### config.mk
export PLATFORM = ihp-sg13g2
export DESIGN_NAME = alu_unit
export DESIGN_NICKNAME = d
export VERILOG_FILES = /design/src/rtl/alu_unit_pkg.sv /design/src/rtl/alu_unit_core.sv /design/src/rtl/alu_unit.sv
export SDC_FILE = /design/constraint.sdc
export NUM_CORES = 1
export LEC_CHECK = 0
export ABC_AREA = 1
export BUFFER_PORTS_ARGS = -buffer_cell sg13g2_buf_2
export CAP_MARGIN = 15
export CORE_ASPECT_RATIO = 1.75
export CORE_MARGIN = 20
export CORE_UTILIZATION = 36
export DETAILED_ROUTE_END_ITERATION = 6
export GPL_TIMING_DRIVEN = 0
export PLACE_DENSITY = 0.58
export SLEW_MARGIN = 20
export SYNTH_ARGS = -nofsm -noshare
export SYNTH_HDL_FRONTEND = slang
export SYNTH_SLANG_ARGS = --single-unit
### constraint.sdc
create_clock -name clk -period 6.5 [get_ports clk]
set_input_delay 0.325 -clock clk [delete_from_list [all_inputs] [get_ports clk]]
set_output_delay 0.325 -clock clk [all_outputs]
set_load 0.05 [all_outputs]
### src/rtl/alu_unit_pkg.sv
// Shared definitions for the ALU issue unit: operation encodings, bus widths
// and the layout of one buffered CDB result.
package alu_unit_pkg;

   localparam int DataWidth = 32;
   localparam int OpIdBus   = 6;
   localparam int ROBIDBus  = 4;
   localparam int ImmWidth  = 32;

   localparam logic True  = 1'b1;
   localparam logic False = 1'b0;

   localparam logic [OpIdBus-1:0] LUI   = 6'd1,  AUIPC = 6'd2,  JAL   = 6'd3,  JALR  = 6'd4;
   localparam logic [OpIdBus-1:0] BEQ   = 6'd5,  BNE   = 6'd6,  BLT   = 6'd7,  BGE   = 6'd8;
   localparam logic [OpIdBus-1:0] BLTU  = 6'd9,  BGEU  = 6'd10;
   localparam logic [OpIdBus-1:0] LB    = 6'd11, LH    = 6'd12, LW    = 6'd13, LBU   = 6'd14;
   localparam logic [OpIdBus-1:0] LHU   = 6'd15, SB    = 6'd16, SH    = 6'd17, SW    = 6'd18;
   localparam logic [OpIdBus-1:0] ADDI  = 6'd19, SLTI  = 6'd20, SLTIU = 6'd21, XORI  = 6'd22;
   localparam logic [OpIdBus-1:0] ORI   = 6'd23, ANDI  = 6'd24, SLLI  = 6'd25, SRLI  = 6'd26;
   localparam logic [OpIdBus-1:0] SRAI  = 6'd27, ADD   = 6'd28, SUB   = 6'd29, SLL   = 6'd30;
   localparam logic [OpIdBus-1:0] SLT   = 6'd31, SLTU  = 6'd32, XOR   = 6'd33, SRL   = 6'd34;
   localparam logic [OpIdBus-1:0] SRA   = 6'd35, OR    = 6'd36, AND   = 6'd37;

   typedef struct packed {
      logic [ROBIDBus-1:0]  rob_id;
      logic [DataWidth-1:0] value;
      logic                 is_jump;
      logic [DataWidth-1:0] target;
   } cdb_entry_t;

endpackage

### src/rtl/alu_unit_core.sv
// Combinational ALU datapath: result value, jump decision and next-PC target
// for one issued instruction.
module alu_core
   import alu_unit_pkg::*;
(
   input  logic [OpIdBus-1:0]   op,
   input  logic [DataWidth-1:0] pc,
   input  logic [DataWidth-1:0] rs1,
   input  logic [DataWidth-1:0] rs2,
   input  logic [ImmWidth-1:0]  imm,
   output logic [DataWidth-1:0] value,
   output logic                 is_jump,
   output logic [DataWidth-1:0] target
);

   logic [DataWidth-1:0]        op2, pc_next, pc_rel;
   logic signed [DataWidth-1:0] rs1_s, rs2_s, op2_s;
   logic [4:0]                  shamt;
   logic                        taken;

   // Immediate-form opcodes occupy one contiguous block of encodings.
   assign op2     = (op >= ADDI && op <= SRAI) ? imm : rs2;
   assign rs1_s   = rs1;
   assign rs2_s   = rs2;
   assign op2_s   = op2;
   assign shamt   = op2[4:0];
   assign pc_next = pc + DataWidth'(4);
   assign pc_rel  = pc + imm;

   always_comb begin
      value   = '0;
      is_jump = False;
      target  = pc_next;
      taken   = False;
      case (op)
         LUI:        value = imm;
         AUIPC:      value = pc_rel;
         JAL: begin
            value   = pc_next;
            is_jump = True;
            target  = pc_rel;
         end
         JALR: begin
            value   = pc_next;
            is_jump = True;
            target  = (rs1 + imm) & ~DataWidth'(1);
         end
         BEQ:        taken = (rs1 == rs2);
         BNE:        taken = (rs1 != rs2);
         BLT:        taken = (rs1_s < rs2_s);
         BGE:        taken = (rs1_s >= rs2_s);
         BLTU:       taken = (rs1 < rs2);
         BGEU:       taken = (rs1 >= rs2);
         ADD, ADDI:  value = rs1 + op2;
         SUB:        value = rs1 - rs2;
         SLL, SLLI:  value = rs1 << shamt;
         SRL, SRLI:  value = rs1 >> shamt;
         SRA, SRAI:  value = rs1_s >>> shamt;
         SLT, SLTI:  value = DataWidth'(rs1_s < op2_s);
         SLTU, SLTIU: value = DataWidth'(rs1 < op2);
         XOR, XORI:  value = rs1 ^ op2;
         OR, ORI:    value = rs1 | op2;
         AND, ANDI:  value = rs1 & op2;
         default:    value = '0;
      endcase
      if (op >= BEQ && op <= BGEU) begin
         is_jump = taken;
         target  = taken ? pc_rel : pc_next;
      end
   end

endmodule

### src/rtl/alu_unit.sv
// ALU issue unit: accepts instructions from the reservation station and
// buffers up to two results for the common data bus.
module alu_unit
   import alu_unit_pkg::*;
(
   input  logic                 clk,
   input  logic                 rst,
   input  logic                 rdy,
   input  logic                 RS_enable,
   input  logic [OpIdBus-1:0]   RS_OP_ID,
   input  logic [DataWidth-1:0] RS_pc,
   input  logic [DataWidth-1:0] RS_reg_rs1,
   input  logic [DataWidth-1:0] RS_reg_rs2,
   input  logic [ImmWidth-1:0]  RS_imm,
   input  logic [ROBIDBus-1:0]  RS_ROB_id,
   output logic                 ALU_ready,
   input  logic                 ROB_flush,
   input  logic                 CDB_grant,
   output logic                 CDB_valid,
   output logic [ROBIDBus-1:0]  CDB_ROB_id,
   output logic [DataWidth-1:0] CDB_value,
   output logic                 CDB_is_jump,
   output logic [DataWidth-1:0] CDB_target_pc
);

   logic [1:0]           count;
   logic                 wr_ptr, rd_ptr;
   logic                 push, pop;
   cdb_entry_t           fifo_mem [2];
   cdb_entry_t           issue_entry, head;
   logic [DataWidth-1:0] core_value, core_target;
   logic                 core_is_jump;

   alu_core u_core (
      .op      (RS_OP_ID),
      .pc      (RS_pc),
      .rs1     (RS_reg_rs1),
      .rs2     (RS_reg_rs2),
      .imm     (RS_imm),
      .value   (core_value),
      .is_jump (core_is_jump),
      .target  (core_target)
   );

   assign issue_entry = '{rob_id: RS_ROB_id, value: core_value,
                          is_jump: core_is_jump, target: core_target};

   // rst is folded in so the ready/valid outputs drop the instant reset asserts.
   assign ALU_ready = rst && rdy && (count < 2'd2);
   assign CDB_valid = (count != 2'd0);
   assign push      = RS_enable && ALU_ready && !ROB_flush;
   assign pop       = rdy && CDB_valid && CDB_grant && !ROB_flush;

   // Outputs are gated by valid so an empty or reset FIFO presents all zeros.
   assign head          = fifo_mem[rd_ptr];
   assign CDB_ROB_id    = CDB_valid ? head.rob_id  : '0;
   assign CDB_value     = CDB_valid ? head.value   : '0;
   assign CDB_is_jump   = CDB_valid ? head.is_jump : False;
   assign CDB_target_pc = CDB_valid ? head.target  : '0;

   // A flush discards buffered results even while rdy is low.
   always_ff @(posedge clk or negedge rst) begin
      if (!rst) begin
         count  <= 2'd0;
         wr_ptr <= 1'b0;
         rd_ptr <= 1'b0;
      end else if (ROB_flush) begin
         count  <= 2'd0;
         wr_ptr <= 1'b0;
         rd_ptr <= 1'b0;
      end else begin
         if (push) wr_ptr <= ~wr_ptr;
         if (pop)  rd_ptr <= ~rd_ptr;
         case ({push, pop})
            2'b10:   count <= count + 2'd1;
            2'b01:   count <= count - 2'd1;
            default: count <= count;
         endcase
      end
   end

   always_ff @(posedge clk) begin
      if (push) fifo_mem[wr_ptr] <= issue_entry;
   end

endmodule

Word level (Yosys, flattened, before mapping):

Memories as Yosys holds them, arrays and structs flattened.
Index checks and enable logic that the tools add are counted.
Widths: inputs -> output; s select.

* add/subtract/negate cells: 7
* $lt $le $gt $ge: 11
* equality and inequality tests: 33
* shift-type cells: 3
* mux-type cells: 20
* bitwise gates (word level): 5
* reduce and logical (&&, ||, !) cells: 24

Operators with widths (count)
* $pmux 32 s13: 1
* $mux 32: 5
* $lt 32x32->1: 4
* $add 32x32->32: 3
* $eq 6x5->1 const B: 13
* $ge 32x32->1: 2
* $pmux 32 s2: 1
* $eq 6x6->1 const B: 6
* $add 32x3->32 const B: 1
* $and 32x32->32: 1
* $eq 32x32->1: 1
* $ne 32x32->1: 1
* $or 32x32->32: 1
* $shl 32x5->32: 1
* $shr 32x5->32: 1
* $sshr 32x5->32: 1
* $sub 32x32->32: 1
* $xor 32x32->32: 1
* $eq 6x3->1 const B: 4
* $reduce_or 2->1: 10
* $eq 6x4->1 const B: 3
* $eq 6x2->1 const B: 2
* $logic_and 1x1->1: 9
* $mux 1: 9
* 18 further kinds: 21

* register bits: 4
* bits in writable memories: 138
* input bits: 144
* output and inout bits: 71
* word-level logic and storage cells: 107
* memories kept: 1

Memories
* fifo_mem: words 2, width 69, read ports 1, clocked after memory_dff 0, write ports 1, line alu_unit.sv:29 `cdb_entry_t fifo_mem [2];`

Logic depth before layout (Yosys ltp):

Gate-level depths: netlist of the first run.

* depth in word-level cells: 7
* depth in mapped cells: 44
* gate-level depth less buffers: 43

Modules after synthesis:

From an unflattened synthesis of the first run, not the netlist that was laid out.

* cells, all modules: 3630
* area total of the unflattened synthesis: 37554.1 µm²

By module, submodules not included
* alu_core: instances 1, cells each 2846, area each 25238.0 µm², sequential area each 0.0 µm²
* alu_unit: instances 1, cells each 784, area each 12316.1 µm², sequential area each 6956.4 µm²

Worst setup path before layout of the first run:

No wires, ideal clock.

* path type: input to register
* start: in RS_pc[2]
* end: mem fifo_mem[1][64] in the netlist's numbering
* library setup time: 0.124 ns
* data arrival time: 3.408 ns
* required time: 6.376 ns
* path slack: 2.968 ns
* stages: 42
* path buffers: 1
* path through: buf_8 > nand2_2 > nor3_1 > nand2_2 > nor2_2 > inv_2 > nor2_2 > inv_2 > nor2_1 > inv_2 > nor2_2 > inv_2 > nor2_1 > inv_2 > nor2_2 > inv_2 > nor2_2 > inv_4 > [... 6 more ...] > nor3_1 > nand2_2 > nor2_2 > inv_2 > nor2_2 > inv_4 > nor3_1 > nand2_2 > nor2_2 > nand2_2 > nor2_2 > nand2_1 > xor2_1 > nor2_1 > nor4_1 > nand2_1 > nor2_2 > a21oi_1

* longest elaborated chain between the ends: 2
* elaborated cells between the ends (all ways): 3
* those cells by class: add/sub (2); mux (1)

RTL lines
* start, declared: line alu_unit.sv:11 `input logic [DataWidth-1:0] RS_pc,`
* $add 32x32->32 or $add 32x3->32 (tied branches): line alu_unit_core.sv:28, alu_unit_core.sv:27
* $pmux 32 s13 *: line alu_unit_core.sv:35 `case (op)`
* end, declared: line alu_unit.sv:29

Every way passes the cells marked *; elsewhere a longest branch is shown, timed or not.

Worst setup path after layout of the first run:

* start: in RS_OP_ID[2]
* end: mem fifo_mem[0][61] in the netlist's numbering

* longest elaborated chain between the ends: 5
* elaborated cells between the ends (all ways): 45
* those cells by class: add/sub (1); order compare (2); eq/ne (23); shift (3); mux (2); bitwise (3); reduce/logical (11)

RTL lines
* start, declared: line alu_unit.sv:10 `input logic [OpIdBus-1:0] RS_OP_ID,`
* $ge 6x5->1 or $le 6x5->1 (tied branches): line alu_unit_core.sv:22 `assign op2 = (op >= ADDI && op <= SRAI) ? imm : rs2;`
* $logic_and 1x1->1: line alu_unit_core.sv:22
* $mux 32: line alu_unit_core.sv:22
* $add 32x32->32 (tied with other cells): line alu_unit_core.sv:54 `ADD, ADDI: value = rs1 + op2;`
* $pmux 32 s13 *: line alu_unit_core.sv:35

Marks and branches as above.

==> impl_metrics.ini, run 1 <==
[power]
irDropWorstVdd_mv = 2.00
p_int_mw = 2.69
swShare_pct = 29.5
pwr-share-seq_pct = 37.8
p_switching_mw = 1.13
leakagePower_nw = 3900
cellPowerDensity_mw_per_mm2 = 89.3
p_clk_share_pct = 33.5
pwr-share-comb_pct = 28.7

[die]
nWellTaps = 0
dieWidth_um = 284
die_area_mm2 = 0.132
pin_count = 215
coreArea_mm2 = 0.103
die_h_um = 467
start_util_pct = 36.3
num_rows = 112

[route]
drc = 0
drt_wl_total_mm = 146
via_per_inst = 6.56
vias = 26600
dr.first_iter.drc_count = 2741
routedWlPerCell_um = 36.1
dr.pass1.iters = 6
postRouteAntennaNets = 0

[setup_path]
crit_fanout = 8
r2r_slack_ps = 4360
r2r-start = count[1]
slowest_stage = buf_1
critPathBufInv = 10
worst_setup_path_end_kind = register
required_ps = 6620
cpLargestDelayFamily = simple AND/OR/NAND/NOR gates
slowest_delay_ps = 340
r2r_cells = 10
start_kind = input port
path_class = in -> reg
cp_common_cell = nand2_2
arrival_ps = 5050
reg2reg_to = fifo_mem[0][37]

[global_routing]
grt-ovfl-total = 0
antenna_found_initial = 0
first_global_vias = 24000
track_usage_pct = 14.1
grt_pass1_wl_mm = 201
grt_max_degree = 9

[cts]
cts_buffers = 41
postCtsSetupBuffers = 0
cts_resized = 0
cts_tree = built
path_clk_slew_ps = 20
clock_path_buffers = 3
ctsHoldBuffers = 0
cts_sinks = 142
htree_levels = 5
root_buffer = buf_16
clk_latency_ps = 260

[yosys]
ys.flop_type = dfrbpq_1
synthDistinctLibCells = 40
syn_area_per_cell_um2 = 10.5
syn_area_mm2 = 0.0374
ys_seq_elements = 142
synth_seq_area_share_pct = 18.6
synthCells = 3559
yosysWarningCount = 1

[sta]
maxSlewViolCount = 0
drv_fanout = 0
skew_ps = 5.18
grt_setup_unrepaired = no
final.period_utilization_pct = 75.9
max_slew_margin_pct = 79.0
setup_viol = 0
fin_ws_ps = 1570
period_needed_ps = 4930
hold_viol = 0
fin_setup_tns_ps = 0
worst_pin_slew_ps = 527
max_freq_mhz = 203

[run]
cap_violations = 0

[layout]
finish.utilization_pct = 41.5
nets = 4181
antenna_cells = 0
syn_to_final_growth_pct = 14.4
fin_cells = 4053
fin_area_mm2 = 0.0428
final_layout_size_suffix_gt1_share_pct = 12.2

[hold_path]
min_path_type = in -> reg
min_path_cells = 3
holdPathEnd = fifo_mem[0][66]
min_from = RS_ROB_id[1]

[outcome]
status = finished, final reports clean

[placed_design]
dp_worst_setup_slack_ps = 1470
place_inst = 3994
postPlaceCellArea_mm2 = 0.0408
gp_congestion = 0.696
dp_hpwl_mm = 128
port-buffer-count = 145
[state kept, by name, summed over array words and instances, names as in the netlist]
| name | count |
|---|---|
| fifo_mem | 138 |
| count | 2 |
| rd_ptr | 1 |
| wr_ptr | 1 |
[stage by stage]
stage | total power, mW | hold slack, ps
floorplan | 2.18 | 270
global placement | 2.48 | 284
detailed placement | 2.52 | 288
CTS | 3.80 | 204
global route | 3.97 | 210
finish | 3.82 | 246
[worst reg2reg max path, stage by stage (launching register included)]
cell and delay [ps]:
dfrbpq_1 180, inv_1 50, and3_1 120, nand2_1 120
nor3_1 250, buf_16 160, buf_16 70, buf_1 320
buf_4 220, buf_1 310, mux2_1 230
[layout make-up]
class	count	area, µm²
Inverter	515	2960
Buffer	237	3240
Tie cell	138	1000
Timing Repair Buffer	298	2430
Clock inverter	18	98.0
Fill cell	7040	60200
Sequential cell	142	6960
Clock buffer	41	1860
Multi-Input combinational cell	2664	24300
[cell usage after synthesis, types with 55 or more instances]
cell / instances / area share [%]
nor2_1: 420 / 8.1
dfrbpq_1: 142 / 19
a21oi_1: 301 / 7.3
buf_1: 153 / 3.0
nand2_2: 132 / 3.8
nand2_1: 696 / 13
a221oi_1: 71 / 2.8
mux2_1: 55 / 2.7
inv_1: 476 / 6.9
nand3_1: 203 / 4.9
nand2b_1: 78 / 1.9
a22oi_1: 72 / 2.1
o21ai_1: 304 / 7.4
[how the worst max path moves through the flow]
stage                     cells past startpoint  slack [ps]         endpoint         from
after floorplan                              42        2970  fifo_mem[1][64]     RS_pc[2]
after global placement                       42        1750  fifo_mem[1][64]     RS_pc[5]
after detailed placement                     43        1470  fifo_mem[1][62]  RS_OP_ID[2]
after CTS                                    43        1760  fifo_mem[1][62]  RS_OP_ID[2]
after global routing                         42        1370  fifo_mem[1][60]  RS_OP_ID[2]
final                                        43        1570  fifo_mem[0][61]  RS_OP_ID[2]
[cells by family after synthesis]
family          count (synthesis)  share of synthesized area (%)
mux                            55                           2.67
buf+inv                       752                           16.6
xor+xnor                       50                           1.94
compound gates                782                           20.7
other cells                     1                         0.0194
flops                         142                           18.6
simple gates                 1777                           39.5
[layout by cell type, fill, tap and decap left out, drive strengths merged]
master and n:
a21o 23, a21oi 312, a221oi 71, a22oi 72, and2 22, and3 5, buf 575, dfrbpq 142
dlygate4sd1 1, inv 533, mux2 55, nand2 828, nand2b 89, nand3 203, nand3b 45, nand4 50
nor2 447, nor2b 43, nor3 28, nor4 14, o21ai 304, or2 2, or3 1, tiehi 138
xnor2 41, xor2 9
[power by group through the flow]
stage | clock network (mW) | registers [mW] | logic (mW)
CTS | 1.28 | 1.44 | 1.07
global placement | 0 | 1.45 | 1.03
finish | 1.28 | 1.44 | 1.10
floorplan | 0 | 1.44 | 0.737
global route | 1.32 | 1.46 | 1.19
detailed placement | 0 | 1.45 | 1.07
[per-layer routing]
| metal | track usage (%) | vias up | wire, µm |
|---|---|---|---|
| Metal1 | - | 12500 | - |
| Metal2 | 35.5 | 12100 | 65800 |
| Metal3 | 18.2 | 1846 | 53200 |
| Metal4 | 5.34 | 157 | 26400 |
| Metal5 | 0 | - | 773 |
Power figures use the tool's default switching activity.
==> run 2: changes to the inputs <==
ABC_AREA = 0   (was 1)
clock period = 4.6 ns   (was 6.5 ns; I/O delays follow)
==> run 2 against run 1 <==
Die area rose by 7.4%. Worst hold slack got worse by 68 ps. Total power rose by 52%. Non-clock buffer count rose by 292. Count of clock-buffer cells in the layout did not move. Synthesized cell count fell by 3.3%. Sequential share of layout area fell by 1.2 points. Flip-flop and latch count did not move. Final area rose by 8.3%. Register-to-register slack got worse by 1800 ps. Combinational power rose by 77%. Via count rose by 13%. Critical endpoint is now fifo_mem[0][46]. Largest cell class unchanged. Highest routed layer unchanged.
==> impl_metrics.ini, run 2 <==
[cts]
path_clk_slew_ps = 20
cts_tree = built
cts_sinks = 142
clk_latency_ps = 260
cts_buffers = 41
ctsHoldBuffers = 0
root_buffer = buf_16
htree_levels = 5
clock_path_buffers = 3

[route]
via_per_inst = 7.49
dr.first_iter.drc_count = 3588
wl_metal3_mm = 59.7
dr.pass1.iters = 6
postRouteAntennaNets = 0
drc = 0
drt_wl_total_mm = 178
routedWlPerCell_um = 44.4
dr_wl_metal4_mm = 41.4
vias = 30000
drt-metal2-wl_mm = 75.6

[sta]
final.period_utilization_pct = 99.6
max_slew_margin_pct = 65.7
drv_fanout = 0
hold-worst-slack_ps = 178
max_freq_mhz = 218
period_needed_ps = 4580
skew_ps = 4.29
fin_ws_ps = 20.3
setup_viol = 0
maxSlewViolCount = 0
grt_setup_unrepaired = no
worst_pin_slew_ps = 860
hold_viol = 0

[placed_design]
place_inst = 3941
dp_hpwl_mm = 156
port-buffer-count = 99
gp_congestion = 0.723
dp_worst_setup_slack_ps = -851

[power]
irDropWorstVdd_mv = 7.50
swShare_pct = 31.3
leakagePower_nw = 4200
p_clk_share_pct = 31.2
p_switching_mw = 1.81
pwr-share-seq_pct = 35.2
pwr-share-comb_pct = 33.6
p_int_mw = 3.98
cellPowerDensity_mw_per_mm2 = 125

[yosys]
syn_area_per_cell_um2 = 11.8
ys.flop_type = dfrbpq_1
ys_seq_elements = 142
syn_area_mm2 = 0.0406
synthDominantCellAreaShare_pct = 17.2
synth_area_leaders = dfrbpq_1 (17%), o21ai_1 (9.2%), nand2_1 (8.3%)
synth_top_area_cell = dfrbpq_1
synthDistinctLibCells = 39
yosysWarningCount = 1
synthTopCellsByCount = nand2_1 (462), o21ai_1 (409), buf_1 (365)
yosysMostFrequentCell = nand2_1
synthCells = 3442
synth_seq_area_share_pct = 17.2

[global_routing]
grt-ovfl-total = 0
grt_max_degree = 9
grt_pass1_wl_mm = 238
antenna_found_initial = 0
track_usage_pct = 15.8
first_global_vias = 26700

[layout]
top_regs = fifo_mem (138), count (2)
mostFrequentLayoutCell = buf_1
antenna_cells = 0
regMostFlops = fifo_mem
syn_to_final_growth_pct = 14.3
largest_register_ffs = 138
final_layout_size_suffix_gt1_share_pct = 6.67
layout_common_cells = buf_1 (615), nand2_1 (462), o21ai_1 (409)
nets = 4129
fin_cells = 4001

[setup_path]
r2r_slack_ps = 2520
path_class = in -> reg
worst_setup_path_end_kind = register
r2r-start = count[1]
r2r_cells = 9
start_kind = input port
crit_fanout = 8
required_ps = 4730
arrival_ps = 4710
reg2reg_to = fifo_mem[1][67]

[die]
nWellTaps = 0
die_h_um = 484
die_area_mm2 = 0.142
coreArea_mm2 = 0.111
pin_count = 215
dieWidth_um = 294
num_rows = 116
start_util_pct = 36.5

[run]
cap_violations = 0

[outcome]
status = finished, final reports clean

[hold_path]
min_path_type = in -> async
## run 2: metal layers
metal | global-route usage [%] | up-vias | part of all wire [%]
Metal1 | - | 13100 | -
Metal2 | 38.8 | 13900 | 42
Metal3 | 18.6 | 2696 | 34
Metal4 | 8.72 | 246 | 23
Metal5 | 0 | - | 0.64
## run 2: worst max-delay path by stage
stage                start               to  depth (start not counted)
2_1_floorplan  RS_OP_ID[4]  fifo_mem[1][62]                         21
3_3_place_gp   RS_OP_ID[2]  fifo_mem[0][49]                         19
3_5_place_dp   RS_OP_ID[2]  fifo_mem[1][33]                         28
4_1_cts        RS_OP_ID[2]  fifo_mem[0][46]                         28
5_1_grt        RS_OP_ID[2]  fifo_mem[0][46]                         28
6_report       RS_OP_ID[2]  fifo_mem[0][46]                         28
## run 2: area by class of cell
type,instances,area [µm²]
Fill cell,7412,64800
Multi-Input combinational cell,2734,29200
Sequential cell,142,6960
Tie cell,138,1000
Inverter,101,552
Timing Repair Buffer,363,2840
Buffer,464,3880
Clock inverter,18,98.0
Clock buffer,41,1860
## run 2: cells by family after synthesis
logic type	synth area share (%)
AOI/OAI and AO/OA	25.0
xor gates and xnor gates	8.77
buffers and inverters	10.9
DFF	17.2
muxes	10.9
other	0.0179
and+or+nand+nor	27.3
## run 2: through the flow
step	utilization (%)	setup TNS, ps	total power [mW]	area, µm²
2_1_floorplan	-	0	3.30	41500
3_3_place_gp	38.2	0	3.83	42400
3_5_place_dp	39.9	-23390	3.92	44400
4_1_cts	41.7	0	5.73	46300
5_1_grt	41.7	0	5.99	46400
6_report	41.7	0	5.80	46400
## run 2: power by group through the flow
stage	Combinational, mW	Clock, mW	Sequential (mW)
6_report	1.95	1.81	2.04
5_1_grt	2.07	1.86	2.06
4_1_cts	1.88	1.81	2.04
3_5_place_dp	1.87	0	2.06
3_3_place_gp	1.78	0	2.05
2_1_floorplan	1.26	0	2.03
## run 2: critical path, stage by stage
cell      delay, ps
buf_2            70
buf_8            70
buf_1           160
nand2_2         120
and2_1          120
buf_8           100
nand2_2          40
buf_8            80
buf_2           170
buf_4           180
buf_2           220
mux2_1          150
buf_2           100
buf_1           250
buf_2           200
buf_2           210
buf_2           180
buf_2           200
buf_1           220
buf_2           230
mux4_1          200
mux2_1          220
mux2_1          150
o21ai_1         110
a22oi_1         180
nand3b_1        180
a221oi_1        230
o21ai_1         100
## run 2: what timing repair did
action                                  in CTS  in global routing
setup buffers                                1                  0
resized for setup                            8                  7
endpoints found under the setup margin      36                 27
pin swaps                                    1                  0
